### config.mk
export PLATFORM = asap7
export DESIGN_NAME = comparator_debounce_tracker_flat
export DESIGN_NICKNAME = d
export VERILOG_FILES = /design/src/rtl/comparator_debounce_tracker_if.sv /design/src/rtl/comparator_debounce_tracker.sv /design/src/flat_wrapper.sv
export SDC_FILE = /design/constraint.sdc
export NUM_CORES = 1
export LEC_CHECK = 0
export ABC_CLOCK_PERIOD_IN_PS = 260
export BUFFER_PORTS_ARGS = -buffer_cell BUFx2_ASAP7_75t_R
export CAP_MARGIN = 10
export CORE_ASPECT_RATIO = 1.5
export CORE_MARGIN = 1
export CORE_UTILIZATION = 45
export CORNER = TC
export DETAILED_ROUTE_END_ITERATION = 8
export PLACE_DENSITY = 0.66
export REMOVE_ABC_BUFFERS = 1
export SLEW_MARGIN = 10
export SYNTH_ARGS = -nofsm -noshare
export SYNTH_HDL_FRONTEND = slang
export SYNTH_SLANG_ARGS = --single-unit
### constraint.sdc
# times in ps, capacitances in fF
create_clock -name Clock_In -period 260 [get_ports Clock_In]
set_input_delay 26 -clock Clock_In [delete_from_list [all_inputs] [get_ports Clock_In]]
set_output_delay 26 -clock Clock_In [all_outputs]
set_load 10 [all_outputs]
### src/rtl/comparator_debounce_tracker_if.sv
// Flag inputs and tracker outputs between the comparator side and the debounce tracker.
// COMPARE_EVENT_COUNT_EN adds the rise/fall event counter outputs.
interface comparator_debounce_tracker_if
`ifdef COMPARE_EVENT_COUNT_EN
  #(parameter int unsigned COUNT_WIDTH = 16)
`endif
  ;
  logic       Enable_In;
  logic       Clear_In;
  logic       Sample_Valid_In;
  logic       A_gt_B_In;
  logic       A_eq_B_In;
  logic       A_lt_B_In;
  logic [1:0] State_Out;
  logic       State_Valid_Out;
  logic       Change_Pulse_Out;
  logic       Error_Out;
`ifdef COMPARE_EVENT_COUNT_EN
  logic [COUNT_WIDTH-1:0] Rise_Count_Out;
  logic [COUNT_WIDTH-1:0] Fall_Count_Out;

  modport master (
    output Enable_In, Clear_In, Sample_Valid_In, A_gt_B_In, A_eq_B_In, A_lt_B_In,
    input  State_Out, State_Valid_Out, Change_Pulse_Out, Error_Out,
    input  Rise_Count_Out, Fall_Count_Out
  );

  modport slave (
    input  Enable_In, Clear_In, Sample_Valid_In, A_gt_B_In, A_eq_B_In, A_lt_B_In,
    output State_Out, State_Valid_Out, Change_Pulse_Out, Error_Out,
    output Rise_Count_Out, Fall_Count_Out
  );
`else
  modport master (
    output Enable_In, Clear_In, Sample_Valid_In, A_gt_B_In, A_eq_B_In, A_lt_B_In,
    input  State_Out, State_Valid_Out, Change_Pulse_Out, Error_Out
  );

  modport slave (
    input  Enable_In, Clear_In, Sample_Valid_In, A_gt_B_In, A_eq_B_In, A_lt_B_In,
    output State_Out, State_Valid_Out, Change_Pulse_Out, Error_Out
  );
`endif
endinterface

### src/rtl/comparator_debounce_tracker.sv
// Debounces comparator gt/eq/lt flags into a committed relation state with change/error flags.
// COMPARE_EVENT_COUNT_EN adds saturating rise/fall commit counters.
module comparator_debounce_tracker #(
`ifdef COMPARE_EVENT_COUNT_EN
  parameter int unsigned COUNT_WIDTH    = 16,
`endif
  parameter int unsigned DEBOUNCE_COUNT = 4,
  parameter int unsigned RUN_WIDTH      = 8
) (
  input logic                          Clock_In,
  input logic                          Reset_In,
  comparator_debounce_tracker_if.slave bus
);

  // Encoding order matches relation order, so magnitude compare gives rise/fall.
  typedef enum logic [1:0] {
    StUnknown = 2'b00,
    StLt      = 2'b01,
    StEq      = 2'b10,
    StGt      = 2'b11
  } state_e;

  localparam logic [RUN_WIDTH-1:0] RunTarget = RUN_WIDTH'(DEBOUNCE_COUNT);
  localparam logic [RUN_WIDTH-1:0] RunOne    = RUN_WIDTH'(1);

  if (DEBOUNCE_COUNT < 1 || DEBOUNCE_COUNT > 255 ||
      DEBOUNCE_COUNT >= (64'd1 << RUN_WIDTH)) begin : g_bad_param
    $error("DEBOUNCE_COUNT out of range or does not fit in RUN_WIDTH");
  end

  state_e               state_q, state_d;
  state_e               cand_q, cand_d;
  logic [RUN_WIDTH-1:0] run_q, run_d;
  logic                 change_q, change_d;
  logic                 error_q, error_d;

  logic   [2:0] flags;
  logic         flags_legal;
  state_e       sample_cls;
  logic         sample_take;
  logic         commit;

  assign flags       = {bus.A_gt_B_In, bus.A_eq_B_In, bus.A_lt_B_In};
  assign sample_take = bus.Enable_In & bus.Sample_Valid_In;

  // Non-matching patterns (including X/Z) fall into default and are illegal.
  always_comb begin
    flags_legal = 1'b1;
    sample_cls  = StUnknown;
    case (flags)
      3'b100:  sample_cls = StGt;
      3'b010:  sample_cls = StEq;
      3'b001:  sample_cls = StLt;
      default: flags_legal = 1'b0;
    endcase
  end

  always_comb begin
    state_d = state_q;
    cand_d  = cand_q;
    run_d   = run_q;
    error_d = error_q;
    commit  = 1'b0;

    if (!bus.Enable_In) begin
      run_d = '0;
    end else if (sample_take) begin
      if (!flags_legal) begin
        error_d = 1'b1;
        run_d   = '0;
      end else begin
        if (sample_cls == cand_q) begin
          if (run_q < RunTarget) begin
            run_d = run_q + RunOne;
          end
        end else begin
          cand_d = sample_cls;
          run_d  = RunOne;
        end
        if (run_d == RunTarget && cand_d != state_q) begin
          commit  = 1'b1;
          state_d = cand_d;
        end
      end
    end

    change_d = commit;
  end

  always_ff @(posedge Clock_In) begin
    if (Reset_In) begin
      state_q  <= StUnknown;
      cand_q   <= StUnknown;
      run_q    <= '0;
      change_q <= 1'b0;
      error_q  <= 1'b0;
    end else if (bus.Clear_In) begin
      state_q  <= StUnknown;
      cand_q   <= StUnknown;
      run_q    <= '0;
      change_q <= 1'b0;
      error_q  <= 1'b0;
    end else begin
      state_q  <= state_d;
      cand_q   <= cand_d;
      run_q    <= run_d;
      change_q <= change_d;
      error_q  <= error_d;
    end
  end

  assign bus.State_Out        = state_q;
  assign bus.State_Valid_Out  = (state_q != StUnknown);
  assign bus.Change_Pulse_Out = change_q;
  assign bus.Error_Out        = error_q;

`ifdef COMPARE_EVENT_COUNT_EN
  logic [COUNT_WIDTH-1:0] rise_q, rise_d;
  logic [COUNT_WIDTH-1:0] fall_q, fall_d;

  // Leaving UNKNOWN is not an event; only moves between stable states count.
  always_comb begin
    rise_d = rise_q;
    fall_d = fall_q;
    if (commit && state_q != StUnknown) begin
      if (state_d > state_q) begin
        if (rise_q != '1) begin
          rise_d = rise_q + COUNT_WIDTH'(1);
        end
      end else if (fall_q != '1) begin
        fall_d = fall_q + COUNT_WIDTH'(1);
      end
    end
  end

  always_ff @(posedge Clock_In) begin
    if (Reset_In) begin
      rise_q <= '0;
      fall_q <= '0;
    end else if (bus.Clear_In) begin
      rise_q <= '0;
      fall_q <= '0;
    end else begin
      rise_q <= rise_d;
      fall_q <= fall_d;
    end
  end

  assign bus.Rise_Count_Out = rise_q;
  assign bus.Fall_Count_Out = fall_q;
`endif

endmodule

### src/flat_wrapper.sv
// flat-port wrapper written by rule: the top's interface ports become plain ports
module comparator_debounce_tracker_flat 
#(

  parameter int unsigned DEBOUNCE_COUNT = 4,
  parameter int unsigned RUN_WIDTH      = 8
)
  (Clock_In, Reset_In, bus_Enable_In, bus_Clear_In, bus_Sample_Valid_In, bus_A_gt_B_In, bus_A_eq_B_In, bus_A_lt_B_In, bus_State_Out, bus_State_Valid_Out, bus_Change_Pulse_Out, bus_Error_Out);
  comparator_debounce_tracker_if bus_i ();
  input logic Clock_In;
  input logic Reset_In;
  input wire logic [$bits(bus_i.Enable_In)-1:0] bus_Enable_In;
  input wire logic [$bits(bus_i.Clear_In)-1:0] bus_Clear_In;
  input wire logic [$bits(bus_i.Sample_Valid_In)-1:0] bus_Sample_Valid_In;
  input wire logic [$bits(bus_i.A_gt_B_In)-1:0] bus_A_gt_B_In;
  input wire logic [$bits(bus_i.A_eq_B_In)-1:0] bus_A_eq_B_In;
  input wire logic [$bits(bus_i.A_lt_B_In)-1:0] bus_A_lt_B_In;
  output wire logic [$bits(bus_i.State_Out)-1:0] bus_State_Out;
  output wire logic [$bits(bus_i.State_Valid_Out)-1:0] bus_State_Valid_Out;
  output wire logic [$bits(bus_i.Change_Pulse_Out)-1:0] bus_Change_Pulse_Out;
  output wire logic [$bits(bus_i.Error_Out)-1:0] bus_Error_Out;
  assign bus_i.Enable_In = bus_Enable_In;
  assign bus_i.Clear_In = bus_Clear_In;
  assign bus_i.Sample_Valid_In = bus_Sample_Valid_In;
  assign bus_i.A_gt_B_In = bus_A_gt_B_In;
  assign bus_i.A_eq_B_In = bus_A_eq_B_In;
  assign bus_i.A_lt_B_In = bus_A_lt_B_In;
  assign bus_State_Out = bus_i.State_Out;
  assign bus_State_Valid_Out = bus_i.State_Valid_Out;
  assign bus_Change_Pulse_Out = bus_i.Change_Pulse_Out;
  assign bus_Error_Out = bus_i.Error_Out;
  comparator_debounce_tracker #(.DEBOUNCE_COUNT(DEBOUNCE_COUNT), .RUN_WIDTH(RUN_WIDTH)) u_core (.Clock_In(Clock_In), .Reset_In(Reset_In), .bus(bus_i));
endmodule
### asap7_excerpts/config.mk
# From asap7/config.mk (excerpt)
# The design's config.mk overrides what is set with ?=.
export DONT_USE_CELLS          = *x1p*_ASAP7* *xp*_ASAP7*
export DONT_USE_CELLS          += SDF* ICG*
export IO_PLACER_H             ?= M4
export IO_PLACER_V             ?= M5
export MIN_ROUTING_LAYER       ?= M2
export MIN_CLK_ROUTING_LAYER   ?= M4
export MAX_ROUTING_LAYER       ?= M7
### asap7_excerpts/tech.lef
# From asap7/lef/asap7_tech_1x_201209.lef (excerpt)
LAYER M1
  TYPE ROUTING ;
  DIRECTION VERTICAL ;
  PITCH 0.036 ;
  WIDTH 0.018 ;
END M1
LAYER M2
  TYPE ROUTING ;
  DIRECTION HORIZONTAL ;
  WIDTH 0.018 ;
  PITCH 0.045 0.036 ;
END M2
LAYER M3
  TYPE ROUTING ;
  DIRECTION VERTICAL ;
  PITCH 0.036 ;
  WIDTH 0.018 ;
END M3
LAYER M4
  TYPE ROUTING ;
  DIRECTION HORIZONTAL ;
  PITCH 0.048 ;
  WIDTH 0.024 ;
END M4
LAYER M5
  TYPE ROUTING ;
  DIRECTION VERTICAL ;
  PITCH 0.048 ;
  WIDTH 0.024 ;
END M5
LAYER M6
  TYPE ROUTING ;
  DIRECTION HORIZONTAL ;
  PITCH 0.064 ;
  WIDTH 0.032 ;
END M6
LAYER M7
  TYPE ROUTING ;
  DIRECTION VERTICAL ;
  PITCH 0.064 ;
  WIDTH 0.032 ;
  TYPE ROUTING ;
  DIRECTION VERTICAL ;
END M7
# From asap7/lef/asap7sc7p5t_28_R_1x_220121a.lef (excerpt)
SITE asap7sc7p5t
  CLASS CORE ;
  SIZE 0.054 BY 0.270 ;
END asap7sc7p5t
### asap7_excerpts/setRC.tcl
# From asap7/setRC.tcl (excerpt)
# Resistance in kohm and capacitance in fF, per um of wire. Final timing uses extracted values instead.
set_layer_rc -layer M2 -resistance 4.62311E-02 -capacitance 1.84542E-01
set_layer_rc -layer M3 -resistance 3.63251E-02 -capacitance 1.53955E-01
set_layer_rc -layer M4 -resistance 2.03083E-02 -capacitance 1.89434E-01
set_layer_rc -layer M5 -resistance 1.93005E-02 -capacitance 1.71593E-01
set_layer_rc -layer M6 -resistance 1.18619E-02 -capacitance 1.76146E-01
set_layer_rc -layer M7 -resistance 1.25311E-02 -capacitance 1.47030E-01
set_wire_rc -signal -resistance 3.23151E-02 -capacitance 1.73323E-01
set_wire_rc -clock -resistance 5.13971E-02 -capacitance 1.44549E-01
### asap7_excerpts/cells.lib
/* An excerpt, not the whole library; the values are those that the flow read. Cells: for some kinds
   of gate, the type with the most instances after synthesis of run 1. It also covers part of the
   worst setup path after synthesis of run 1. Delay tables are given for some arcs of that path, cut
   to the rows and columns near its slews and loads. Of an arc's conditions, only those that set its
   delay on the path are kept. Further tables are examples, with their first few index points only.
   Units and nominal conditions, the same in each file, are given once. Everything else is left out.
   */
/* asap7/lib/NLDM/asap7sc7p5t_INVBUF_RVT_TT_nldm_220122.lib.gz */
library (asap7sc7p5t_INVBUF_RVT_TT_nldm_211120) {
  delay_model : table_lookup;
  capacitive_load_unit (1,ff);
  leakage_power_unit : "1pW";
  time_unit : "1ps";
  voltage_unit : "1V";
  input_threshold_pct_fall : 50;
  input_threshold_pct_rise : 50;
  nom_temperature : 25;
  nom_voltage : 0.7;
  output_threshold_pct_fall : 50;
  output_threshold_pct_rise : 50;
  slew_lower_threshold_pct_fall : 10;
  slew_lower_threshold_pct_rise : 10;
  slew_upper_threshold_pct_fall : 90;
  slew_upper_threshold_pct_rise : 90;
  operating_conditions (PVT_0P7V_25C) {
    process : 1;
    temperature : 25;
    voltage : 0.7;
  }
  lu_table_template (delay_template_7x7_x1) {
    variable_1 : input_net_transition;
    variable_2 : total_output_net_capacitance;
  }
  cell (INVx1_ASAP7_75t_R) {
    area : 0.04374;
    leakage_power () {
      value : 51.1588;
    }
    pin (Y) {
      direction : output;
      function : "!A";
      timing () {
        related_pin : "A";
        timing_sense : negative_unate;
        timing_type : combinational;
        cell_fall (delay_template_7x7_x1) {
          index_1 ("20, 40, 80");
          index_2 ("2.88, 5.76, 11.52");
          values ( \
            "18.4017, 27.697, 46.399", \
            "24.5832, 35.049, 53.655", \
            "33.1966, 47.1425, 68.0362" \
          );
        }
      }
    }
    pin (A) {
      direction : input;
      capacitance : 0.619928;
      rise_capacitance : 0.619928;
      fall_capacitance : 0.619647;
    }
  }
}
/* asap7/lib/NLDM/asap7sc7p5t_OA_RVT_TT_nldm_211120.lib.gz */
library (asap7sc7p5t_OA_RVT_TT_nldm_211120) {
  lu_table_template (delay_template_7x7_x1) {
    variable_1 : input_net_transition;
    variable_2 : total_output_net_capacitance;
  }
  cell (OAI21x1_ASAP7_75t_R) {
    area : 0.11664;
    pin (Y) {
      direction : output;
      function : "(!A1 * !A2) + (!B)";
      timing () {
        related_pin : "B";
        timing_sense : negative_unate;
        timing_type : combinational;
        when : "(!A1 * A2)";
        cell_rise (delay_template_7x7_x1) {
          index_1 ("10, 20");
          index_2 ("0.72, 1.44");
          values ( \
            "7.60253, 9.22537", \
            "10.0604, 12.2765" \
          );
        }
      }
    }
    pin (A1) {
      direction : input;
      capacitance : 1.1124;
      rise_capacitance : 1.1124;
      fall_capacitance : 1.09705;
    }
    pin (A2) {
      direction : input;
      capacitance : 0.952497;
      rise_capacitance : 0.952497;
      fall_capacitance : 0.952422;
    }
    pin (B) {
      direction : input;
      capacitance : 1.25069;
      rise_capacitance : 1.24855;
      fall_capacitance : 1.25069;
    }
  }
}
/* asap7/lib/NLDM/asap7sc7p5t_SEQ_RVT_TT_nldm_220123.lib */
library (asap7sc7p5t_SEQ_RVT_TT_nldm_220123) {
  lu_table_template (delay_template_7x7) {
    variable_1 : input_net_transition;
    variable_2 : total_output_net_capacitance;
  }
  power_lut_template (passive_power_template_7x1) {
    variable_1 : input_transition_time;
  }
  cell (DFFHQNx1_ASAP7_75t_R) {
    area : 0.2916;
    leakage_power () {
      value : 229.737;
    }
    pin (QN) {
      direction : output;
      function : "IQN";
      timing () {
        related_pin : "CLK";
        timing_sense : non_unate;
        timing_type : rising_edge;
        cell_rise (delay_template_7x7) {
          index_1 ("5, 10");
          index_2 ("1.44, 2.88, 5.76");
          values ( \
            "51.7585, 59.6949, 73.0025", \
            "53.4897, 61.4278, 74.7336" \
          );
        }
      }
    }
    pin (CLK) {
      direction : input;
      capacitance : 0.474736;
      rise_capacitance : 0.474467;
      fall_capacitance : 0.474736;
      internal_power () {
        when : "(!D * !QN)";
        fall_power (passive_power_template_7x1) {
          index_1 ("5, 10, 20");
          values ( \
            "0.573837, 0.570405, 0.564506" \
          );
        }
      }
    }
    pin (D) {
      direction : input;
      capacitance : 0.558822;
      rise_capacitance : 0.558822;
      fall_capacitance : 0.555706;
    }
    ff (IQN,IQNN) {
      clocked_on : "CLK";
      next_state : "!D";
    }
  }
}
/* asap7/lib/NLDM/asap7sc7p5t_SIMPLE_RVT_TT_nldm_211120.lib.gz */
library (asap7sc7p5t_SIMPLE_RVT_TT_nldm_211120) {
  lu_table_template (delay_template_7x7_x1) {
    variable_1 : input_net_transition;
    variable_2 : total_output_net_capacitance;
  }
  cell (NOR2x1_ASAP7_75t_R) {
    area : 0.08748;
    leakage_power () {
      value : 82.0628;
    }
    pin (Y) {
      direction : output;
      function : "(!A * !B)";
    }
    pin (A) {
      direction : input;
      capacitance : 1.00136;
      rise_capacitance : 0.963743;
      fall_capacitance : 1.00136;
    }
    pin (B) {
      direction : input;
      capacitance : 1.01718;
      rise_capacitance : 1.01718;
      fall_capacitance : 1.01471;
    }
  }
  cell (OR4x1_ASAP7_75t_R) {
    area : 0.10206;
    leakage_power () {
      value : 88.8269;
    }
    pin (Y) {
      direction : output;
      function : "(A) + (B) + (C) + (D)";
      timing () {
        related_pin : "B";
        timing_sense : positive_unate;
        timing_type : combinational;
        cell_fall (delay_template_7x7_x1) {
          index_1 ("20, 40, 80");
          index_2 ("0.72, 1.44");
          values ( \
            "37.5363, 41.6042", \
            "42.1769, 46.2311", \
            "49.3899, 53.6617" \
          );
        }
      }
    }
    pin (A) {
      direction : input;
      capacitance : 0.596175;
      rise_capacitance : 0.596175;
      fall_capacitance : 0.592498;
    }
    pin (B) {
      direction : input;
      capacitance : 0.551855;
      rise_capacitance : 0.541074;
      fall_capacitance : 0.551855;
    }
    pin (C) {
      direction : input;
      capacitance : 0.547777;
      rise_capacitance : 0.537029;
      fall_capacitance : 0.547777;
    }
    pin (D) {
      direction : input;
      capacitance : 0.567232;
      rise_capacitance : 0.554792;
      fall_capacitance : 0.567232;
    }
  }
}
Yosys cells after proc, flatten, opt, wreduce, memory -nomap -nowiden
Index checks and enable logic that the tools add are counted.
Storage, ports and cells
  flip-flop bits (word level): 14
  bits of input ports: 8
Operators by class
  add/sub/neg operators: 1
  order comparisons: 1
  eq/ne operators: 6
  multiplexer cells: 13
  bitwise gates (word level): 4
  reduce and logical (&&, ||, !) cells: 9
Operator list (number)
  2-to-1 mux 8 bit: 6
  adder 8 x 1 -> 8 bit (second input constant): 1
  == test 8 x 3 -> 1 bit (second input constant): 1
  < comparator 8 x 3 -> 1 bit (second input constant): 1
  2-to-1 mux 2 bit: 4
  case mux 2 bit (3 select lines): 1
  AND reduction 3 bit: 2
  OR reduction 3 bit: 2
  OR reduction 5 bit: 1
  AND reduction 4 bit: 1
  == test 3 x 1 -> 1 bit (second input constant): 1
  == test 3 x 2 -> 1 bit (second input constant): 1
  == test 3 bit (second input constant): 1
  inverter 1 bit: 3
  == test 2 bit: 1
  2-to-1 mux 1 bit: 2
  != test 2 bit: 1
  nonzero test 2 bit: 1
  OR reduction 2 bit: 1
  AND 1 bit: 1
  logical AND 1 bit: 1

Longest topological paths before layout
Gate-level depths: netlist of run 1.
  depth after elaboration: 10
  gate-level depth with buffers: 8
  depth with buffers taken out: 6

Worst setup path after synthesis of run 1
Ideal clock, no wire load.
  kind: register to register
  from: reg u_core.state_q[0] (netlist: u_core.bus.State_Out[0])
  to: reg u_core.state_q[0] (netlist: u_core.bus.State_Out[0])
  setup time: 21.4 ps
  arrival time: 251.1 ps
  data required time: 238.6 ps
  setup slack: -12.5 ps
  stages on the path, launching flop included: 6
  path buffers: 0
  clock period less this slack: 272.5 ps
  cell sequence: DFFHQNx1 -> INVx1 -> AND5x1 -> OR4x2 -> OR4x1 -> OAI21x1
Between the ends
  word-level cells in the longest chain between the ends: 3
RTL lines
  start, declared: RTL line comparator_debounce_tracker.sv:31  | state_e state_q, state_d;
  start signal, assigned: RTL line comparator_debounce_tracker.sv:92  | state_q <= StUnknown;
  start signal, assigned: RTL line comparator_debounce_tracker.sv:98  | state_q <= StUnknown;
  start signal, assigned: RTL line comparator_debounce_tracker.sv:104  | state_q <= state_d;
  != test 2 bit: RTL line comparator_debounce_tracker.sv:80  | if (run_d == RunTarget && cand_d != state_q) begin
  logical AND 1 bit: RTL line comparator_debounce_tracker.sv:80
  AND reduction 4 bit (no line)
Every way passes these cells.
A chain may end at the register's enable or synchronous reset.

Final worst setup path of run 1
  from: reg u_core.cand_q[1]
  to: reg u_core.change_q (netlist: u_core.bus.Change_Pulse_Out)
Between the ends
  word-level cells in the longest chain between the ends: 8
  elaborated cells on any way between the ends: 13
RTL lines
  start, declared: RTL line comparator_debounce_tracker.sv:32  | state_e cand_q, cand_d;
  start signal, assigned: RTL line comparator_debounce_tracker.sv:93  | cand_q <= StUnknown;
  start signal, assigned: RTL line comparator_debounce_tracker.sv:99  | cand_q <= StUnknown;
  start signal, assigned: RTL line comparator_debounce_tracker.sv:105  | cand_q <= cand_d;
  == test 2 bit: RTL line comparator_debounce_tracker.sv:72  | if (sample_cls == cand_q) begin
  2-to-1 mux 8 bit / 2-to-1 mux 2 bit (equally long branches): RTL line comparator_debounce_tracker.sv:72
  2-to-1 mux 8 bit / 2-to-1 mux 2 bit (equally long branches): RTL line comparator_debounce_tracker.sv:68  | if (!flags_legal) begin
  2-to-1 mux 8 bit / 2-to-1 mux 2 bit (equally long branches): RTL line comparator_debounce_tracker.sv:67  | end else if (sample_take) begin
  2-to-1 mux 8 bit / 2-to-1 mux 2 bit (equally long branches): RTL line comparator_debounce_tracker.sv:65  | if (!bus.Enable_In) begin
  == test 8 x 3 -> 1 bit / != test 2 bit (equally long branches): RTL line comparator_debounce_tracker.sv:80
  logical AND 1 bit *: RTL line comparator_debounce_tracker.sv:80
  2-to-1 mux 1 bit *: RTL line comparator_debounce_tracker.sv:80
  end signal, assigned: RTL line comparator_debounce_tracker.sv:107  | change_q <= change_d;
  end, declared: RTL line comparator_debounce_tracker.sv:34  | logic change_q, change_d;
Mark *: on every way between the ends. The rest lies on a longest branch, timed or not. The select of a mux whose other input is x is not followed.

The excerpt's cells in the synthesized netlist of run 1
Cells by type
  DFFHQNx1: number 14, area of all instances 4.082 µm²
  INVx1: number 12, area of all instances 0.525 µm²
  NOR2x1: number 8, area of all instances 0.700 µm²
  OR4x1: number 7, area of all instances 0.714 µm²
  OAI21x1: number 4, area of all instances 0.467 µm²
  types not in the excerpt (26): number 54, area of all instances 6.065 µm²
  total: number 99, area of all instances 12.553 µm²

Slew, load and delay along the worst setup path after synthesis of run 1
Ideal clock, no wire load.
Start of the path
  kind: register to register
  launch clock arrival: 0.0 ps
Arcs
  DFFHQNx1: arc CLK->QN, transitions rise->rise, slew at the input 0.0 ps, load 3.34 fF, cell delay 60.1 ps, arrival at the output 60.1 ps
  INVx1: arc A->Y, transitions rise->fall, slew at the input 41.0 ps, load 11.05 fF, cell delay 52.5 ps, arrival at the output 112.6 ps
  AND5x1: arc B->Y, transitions fall->fall, slew at the input 77.6 ps, load 0.55 fF, cell delay 40.1 ps, arrival at the output 152.7 ps
  OR4x2: arc C->Y, transitions fall->fall, slew at the input 8.8 ps, load 2.38 fF, cell delay 48.7 ps, arrival at the output 201.4 ps
  OR4x1: arc B->Y, transitions fall->fall, slew at the input 20.7 ps, load 1.25 fF, cell delay 40.7 ps, arrival at the output 242.1 ps
  OAI21x1: arc B->Y, transitions fall->rise, slew at the input 17.9 ps, load 0.56 fF, cell delay 9.1 ps, arrival at the output 251.1 ps
End of the path
  arrival time: 251.1 ps
  data required time: 238.6 ps
  setup slack: -12.5 ps

==> flow_summary.ini, run 1 <==
[power]
p_leak_uw = 0.0131
p_sw_uw = 31.3
pwr-share-seq = 0.519
p_sw_frac = 0.253
p_per_area_nw_per_um2 = 8110
intPower_uw = 92.5
clkPwrFrac = 0.314
peakVddDrop_mv = 3.11
combPwrFrac = 0.168

[clock_tree]
cts_buffer_depth = 2
path_clk_slew_ps = 25
cts_tree = built
cts_resized = 0
cts.sinks = 14
hold_buffers = 2
h-tree-depth = 1
cts_setup_buffers = 0
cts-buffers-inserted = 3
cts_root_buf = BUFx2
clock_latency_ps = 42

[timing]
final.min_clock_period_ps = 248
finalWorstSetupSlack_ps = 12.2
tightestPinTransition_ps = 65.2
fin_skew_ps = 2.87
hold_slack_ps = 13.3
timing.final.crit_share = 0.953
hold_viol = 0
slew_headroom = 0.796
slew_violations = 0
max_freq_ghz = 4.04
setup_viol = 0
rsz0062_at_grt = no

[logic_synthesis]
synth-main-ff-cell = DFFHQNx1
yosysMostFrequentCell = DFFHQNx1
ys_warn_count = 1
syn_inst = 99
synth_area_per_cell_um2 = 0.127
synth_area_leader_cell = DFFHQNx1
async_flop_share = 0
synth_common_cells = 14 x DFFHQNx1, 12 x INVx1, 8 x NOR2x1
ys_top_cells_by_area = DFFHQNx1 33%, OR4x1 5.7%, NOR2x1 5.6%, INVx1 4.2%, OAI21x1 3.7%
syn-cell-area_um2 = 12.6
synth_cell_types = 31
ys_seq_area_frac = 0.325
yosys_register_bits = 14
yosys.area.top_type_share = 0.325

[setup_path]
r2r_end = u_core.bus.Change_Pulse_Out
required_ps = 291
worstPathMaxFanout = 4
slowest_stage = DFFHQNx1
timing.rr.start = u_core.cand_q[1]
max_stage_delay_ps = 62
crit_type = reg2reg
r2r_slack_ps = 12
cp_num_buf_inv = 1
worstPathArrival_ps = 279
reg2reg_depth = 6
worstSetupEndpointType = flip-flop
crit_family = simple AND/OR/NAND/NOR gates
cp-start-kind = flip-flop
path_cells = INVx1 > OR4x1 > AO31x2 > AO221x2 > NOR3x1 > AND2x2

[floorplan]
die_area_um2 = 53.5
num_rows = 23
pin_count = 13
core-area_um2 = 26.5
die_width_um = 6.31
die_h_um = 8.47
initial_core_util = 0.474

[routing]
totalWireLength_um = 214
dr_total_vias = 903
final_antenna_net_count = 0
post-route-drc-count = 0
wl_per_cell_um = 1.29
firstDrtPassIters = 2
vias_per_cell = 5.44
drt-initial-drc-count = 25

[placement]
port_buffers = 12
dp.final_hpwl_um = 178
post-place-cells = 160
gp_congestion = 0.482
place_ws_ps = 9.61

[status]
status = finished clean

[global_routing]
grt_max_degree = 12
grt_pass1_wl_um = 352
track_usage = 0.0521
grt_pass1_vias = 887
grt.overflow.total = 0

[job]
max_cap_viol_count = 0

[final_layout]
fin_nets = 129
stdcell_count = 166
num_antenna_cells = 0
area_delta_synth_final_pct = 21.6
drive_gt1_frac = 0.400
fillers = 156

[worst_hold_path]
hold_depth = 3
hold_class = in2reg
whs_endpoint = u_core.run_q[2]
min_from = bus_Sample_Valid_In
## registers in the layout (all words and copies together), names as in the netlist
register                     flops
u_core.run_q                     8
u_core.bus.State_Out             2
u_core.cand_q                    2
u_core.bus.Change_Pulse_Out      1
u_core.bus.Error_Out             1
## cells by family (layout without fill, tap and decap cells)
logic type,after synthesis,after routing,synth area share
AND/OR/NAND/NOR,42,42,0.322
AO/OA/AOI/OAI,20,20,0.189
buffers and inverters,18,39,0.101
flip-flops,14,14,0.325
XOR/XNOR,4,4,0.0523
adder cells (fa/ha/maj),1,1,0.0105
## worst reg2reg max path, stage delays in order, from the launching register on
cell      delay, ps
DFFHQNx1         62
INVx1            18
OR4x1            38
AO31x2           23
AO221x2          43
NOR3x1           25
AND2x2           27
## cell usage in the layout, fill, tap and decap left out, types with 2 or more instances in the layout
master and instances:
BUFx2 17, DFFHQNx1 14, INVx1 12, NOR2x1 8, BUFx3 8, OR4x1 7, NAND2x1 5, AO21x1 5
AND2x2 5, OR3x1 5, OAI21x1 4, OR4x2 4, OA211x2 3, AND3x1 3, AOI21x1 3, AND5x1 2
OA21x2 2, XNOR2x2 2
## stage by stage
stage	power (µW)	instance area, µm²	utilization	setup TNS, ps
final	124	15.3	0.576	0
after global routing	127	15.3	0.576	0
after CTS	125	15.3	0.576	0
after detailed placement	87.3	14.8	0.558	0
after global placement	87.3	14.8	0.558	0
after floorplan	78.6	11.9	-	-33.3
## power by group through the flow
stage	clock (µW)	sequential, µW	combinational, µW
after floorplan	0	67.0	11.6
after global placement	0	67.0	20.3
after detailed placement	0	67.0	20.3
after CTS	40.2	64.2	20.8
after global routing	41.3	64.2	21.7
final	38.9	64.2	20.7
## area by class of cell
cell class / count / area, µm² / area share
multi-input cells: 67 / 7.20 / 0.472
inverters: 13 / 0.583 / 0.0382
repair buffers: 22 / 1.72 / 0.113
clock buffers: 4 / 0.335 / 0.0220
well taps: 46 / 1.34 / 0.0879
flip-flops and latches: 14 / 4.08 / 0.267
## how the worst max path moves through the flow
stage | to | slack (ps) | cells after the start | startpoint
3_5_place_dp | u_core.bus.State_Out[0] | 10 | 7 | bus_A_eq_B_In
3_3_place_gp | u_core.bus.State_Out[0] | 10 | 6 | u_core.cand_q[1]
4_1_cts | u_core.bus.State_Out[0] | 11 | 6 | u_core.cand_q[1]
6_report | u_core.bus.Change_Pulse_Out | 12 | 6 | u_core.cand_q[1]
2_1_floorplan | u_core.bus.State_Out[0] | -13 | 5 | u_core.bus.State_Out[0]
5_1_grt | u_core.bus.State_Out[0] | 2 | 6 | u_core.cand_q[1]
## metal layers
metal,part of all wire,wire length [µm],global-route usage
M2,0.37,80,0.0971
M3,0.53,113,0.117
M4,0.056,12,0.0123
M5,0.037,8,0.0253
M6,0,0,0
M7,0,0,0
Power figures use the tool's default switching activity.
==> run 2: changes to the inputs <==
Settings changed: REMOVE_ABC_BUFFERS 1 to unset.
==> flow_summary.ini, run 2 (same netlist as run 1, synthesis figures left out) <==
[clock_tree]
cts_setup_buffers = 0
cts.sinks = 14
cts_tree = built
path_clk_slew_ps = 24
cts_root_buf = BUFx2
h-tree-depth = 1
clock_latency_ps = 41
cts_resized = 0
cts_buffer_depth = 2
hold_buffers = 0
cts-buffers-inserted = 3

[routing]
totalWireLength_um = 209
vias_per_cell = 5.46
post-route-drc-count = 0
wl_m4_um = 9
final_antenna_net_count = 0
m2_length_um = 75
firstDrtPassIters = 2
wl_per_cell_um = 1.29
dr_total_vias = 885
drt-initial-drc-count = 11
wl_m3_um = 115

[final_layout]
fillers = 166
fin_util = 0.564
multi_input_area_um2 = 7.20
largest-register = u_core.run_q
drive_gt1_frac = 0.388
largest_register_ffs = 8
fin_nets = 126
num_antenna_cells = 0
final_common_cell = BUFx2
register_area_um2 = 4.08
area_delta_synth_final_pct = 18.9
final_cell_mix = 15 x BUFx2, 14 x DFFHQNx1, 11 x INVx1

[setup_path]
worstPathArrival_ps = 279
required_ps = 289
cp_num_buf_inv = 1
r2r_slack_ps = 10
max_stage_delay_ps = 63
slowest_stage = DFFHQNx1
cp_num_cells = 6
worstPathMaxFanout = 4
reg2reg_depth = 6
crit_type = reg2reg
r2r_end = u_core.bus.State_Out[1]
cp-start-kind = flip-flop
worstSetupEndpointType = flip-flop
timing.rr.start = u_core.cand_q[1]
path_cells = INVx1 > OR4x1 > AO31x2 > AO221x2 > OR4x1 > OAI21x1
endpoint = u_core.bus.State_Out[1]
crit_top_cell = OR4x1
critPathLaunch = u_core.cand_q[1]
crit_family = simple AND/OR/NAND/NOR gates

[timing]
setup_tns_ps = 0
slew_violations = 0
rsz0062_at_grt = no
setup_viol = 0
hold_slack_ps = 1.14
hold_viol = 0
max_freq_ghz = 4.00
final.min_clock_period_ps = 250
slew_headroom = 0.801
tightestPinTransition_ps = 63.7
timing.final.crit_share = 0.962
finalWorstSetupSlack_ps = 9.85
fin_skew_ps = 3.40

[floorplan]
die_area_um2 = 53.5
die_width_um = 6.31
pin_count = 13
die_h_um = 8.47
num_rows = 23
initial_core_util = 0.474
core-area_um2 = 26.5

[power]
clkPwrFrac = 0.266
peakVddDrop_mv = 3.57
p_sw_frac = 0.257
pwr-share-seq = 0.561
p_leak_uw = 0.0127
finalPower_uw = 115
intPower_uw = 85.2
p_per_area_nw_per_um2 = 7680
p_sw_uw = 29.5
combPwrFrac = 0.174

[global_routing]
grt_pass1_wl_um = 373
grt.overflow.total = 0
grt_max_degree = 12
track_usage = 0.0532
grt_pass1_vias = 901

[job]
max_cap_viol_count = 0

[status]
status = finished clean

[placement]
port_buffers = 12
gp_congestion = 0.500
dp.final_hpwl_um = 179
place_ws_ps = 6.72

[worst_hold_path]
hold_class = in2reg

[logic_synthesis]
syn_nets = 107
run 2: worst min path at each step:
stage                        start                   end  slack (ps)  depth (start not counted)
after floorplan           Reset_In  u_core.bus.Error_Out          22                          1
after global placement    Reset_In  u_core.bus.Error_Out          48                          2
after detailed placement  Reset_In  u_core.bus.Error_Out          48                          2
after CTS                 Reset_In  u_core.bus.Error_Out           1                          2
after global routing      Reset_In  u_core.bus.Error_Out           1                          2
final                     Reset_In  u_core.bus.Error_Out           1                          2
run 2: final cells by class:
cell class	count	share of cell area
inverter	13	0.0400
timing repair buffer	19	0.0996
sequential	14	0.273
tap	46	0.0898
clock buffer	3	0.0146
multi-input combinational	67	0.482
run 2: power by group through the flow:
stage          sequential, µW  combinational (µW)  clock, µW
6_report                 64.3                19.9       30.5
3_3_place_gp             67.0                19.7          0
3_5_place_dp             67.0                19.9          0
5_1_grt                  64.3                20.8       32.1
4_1_cts                  64.3                19.9       30.6
2_1_floorplan            67.0                15.9          0
run 2: through the flow:
step / instance area (µm²) / instances
global placement: 14.7 / 159
detailed placement: 14.7 / 159
global route: 14.9 / 162
floorplan: 12.6 / 99
CTS: 14.9 / 162
finish: 14.9 / 162
run 2: layer usage:
metal	vias up	GRT usage	share of wire
M7	-	0	0
M6	0	0	0
M5	0	0.0244	0.043
M4	7	0.0100	0.043
M3	26	0.120	0.55
M2	473	0.103	0.36
M1	379	-	-
==> run 3: changes to the inputs <==
Settings changed: ABC_AREA set to 1.
==> flow_summary.ini, run 3 <==
[status]
status = finished clean

[timing]
setup_viol = 0
timing.final.crit_share = 0.957
final.min_clock_period_ps = 249
max_freq_ghz = 4.02
fin_skew_ps = 3.32
tightestPinTransition_ps = 64.6
slew_headroom = 0.798
hold_slack_ps = 20.6
hold_viol = 0
slew_violations = 0
setup_tns_ps = 0
rsz0062_at_grt = no

[final_layout]
register_area_um2 = 4.08
largest_register_ffs = 8
drive_gt1_frac = 0.288
final_cell_mix = 21 x NOR2x1, 20 x INVx1, 15 x BUFx2
fin_area_um2 = 17.3
fin_nets = 148
multi_input_area_um2 = 9.26
fillers = 178
final_common_cell = NOR2x1
num_antenna_cells = 0
area_delta_synth_final_pct = 20.4
largest-register = u_core.run_q

[clock_tree]
hold_buffers = 0
cts_buffer_depth = 2
cts_resized = 0
cts_setup_buffers = 0
clock_latency_ps = 42
path_clk_slew_ps = 26
cts.sinks = 14
cts_tree = built
cts-buffers-inserted = 3
cts_root_buf = BUFx2
h-tree-depth = 1

[routing]
dr_total_vias = 954
wl_m3_um = 138
vias_per_cell = 5.05
wl_m4_um = 12
totalWireLength_um = 229
wl_per_cell_um = 1.21
firstDrtPassIters = 2
m2_length_um = 70
drt-initial-drc-count = 12
post-route-drc-count = 0
final_antenna_net_count = 0

[worst_hold_path]
min_from = Reset_In
hold_class = in2reg

[global_routing]
grt_pass1_wl_um = 382
grt_max_degree = 9
grt_pass1_vias = 976
grt.overflow.total = 0
track_usage = 0.0528

[logic_synthesis]
synth_cell_types = 20
ys_seq_area_frac = 0.285
synth_area_leader_cell = DFFHQNx1
yosys.area.top_type_share = 0.285
yosysMostFrequentCell = NOR2x1
yosys_register_bits = 14
syn-cell-area_um2 = 14.3
async_flop_share = 0
synth_area_per_cell_um2 = 0.120
syn_inst = 120
syn_nets = 128
synth-main-ff-cell = DFFHQNx1
ys_top_cells_by_area = DFFHQNx1 28%, NOR2x1 13%, NAND2x1 7.9%, NAND3x1 7.8%, OAI21x1 7.3%
synth_common_cells = 21 x NOR2x1, 20 x INVx1, 14 x DFFHQNx1
ys_warn_count = 1

[power]
p_sw_uw = 36.1
finalPower_uw = 129
pwr-share-seq = 0.495
p_sw_frac = 0.279
combPwrFrac = 0.200
clkPwrFrac = 0.305
intPower_uw = 93.3
p_leak_uw = 0.0142
p_per_area_nw_per_um2 = 7490
peakVddDrop_mv = 2.01

[setup_path]
worstSetupEndpointType = flip-flop
crit_type = reg2reg
cp-start-kind = flip-flop
required_ps = 298
timing.rr.start = u_core.run_q[6]
worstPathArrival_ps = 287
worstPathMaxFanout = 4
critPathLaunch = u_core.run_q[6]

[floorplan]
core-area_um2 = 30.6
pin_count = 13
num_rows = 25
die_area_um2 = 58.9
die_h_um = 8.92
die_width_um = 6.61
initial_core_util = 0.469

[job]
max_cap_viol_count = 0

[placement]
placed_area_um2 = 16.9
dp.final_hpwl_um = 204
gp_congestion = 0.523
port_buffers = 12
==> run 3: cell families (layout without fill, tap and decap cells) <==
family	after synthesis	count (layout)	synth area share
simple gates	51	51	0.375
compound gates	28	28	0.214
xor+xnor	5	5	0.0559
buf+inv	22	41	0.0701
flops	14	14	0.285
==> run 3: routing by layer <==
metal | share of wire | track usage
M4 | 0.052 | 0.0131
M3 | 0.60 | 0.132
M7 | 0 | 0
M2 | 0.31 | 0.0783
M5 | 0.035 | 0.0266
M6 | 0 | 0
==> run 3: path summary, 6_finish.rpt <==
| kind | end | slack, ps | cells after the start |
|---|---|---|---|
| max | u_core.bus.State_Out[0] | 11 | 8 |
| min | u_core.bus.Error_Out | 21 | 3 |
| min reg2reg | u_core.run_q[4] | 63 | 1 |
| max reg2reg | u_core.bus.State_Out[0] | 11 | 8 |
==> run 3: critical path, cell delays in order, from the launching register on <==
cell and delay (ps):
DFFHQNx1 67, NAND3x1 38, NOR2x1 26, AOI21x1 22
INVx1 13, NAND2x1 15, NOR2x1 23, NAND3x1 26
AOI21x1 12
==> run 3: area by class of cell <==
type,count,share of cell area
flip-flops and latches,14,0.236
repair buffers,15,0.0658
inverters,22,0.0582
well taps,50,0.0844
multi-input cells,84,0.536
clock buffers,4,0.0194
==> run 3: metrics by stage <==
stage	instances	util	setup WS (ps)
after floorplan	120	-	2.33
after global placement	185	0.553	10.5
after detailed placement	185	0.553	6.21
after CTS	189	0.564	10.4
after global routing	189	0.564	2.59
final	189	0.564	11.2
==> run 3: power by group through the flow <==
stage | clock [µW] | sequential (µW) | combinational, µW
floorplan | 0 | 66.8 | 19.7
global placement | 0 | 66.9 | 25.7
detailed placement | 0 | 66.9 | 25.9
CTS | 40.2 | 64.1 | 26.0
global route | 41.9 | 64.1 | 27.1
finish | 39.5 | 64.1 | 25.8
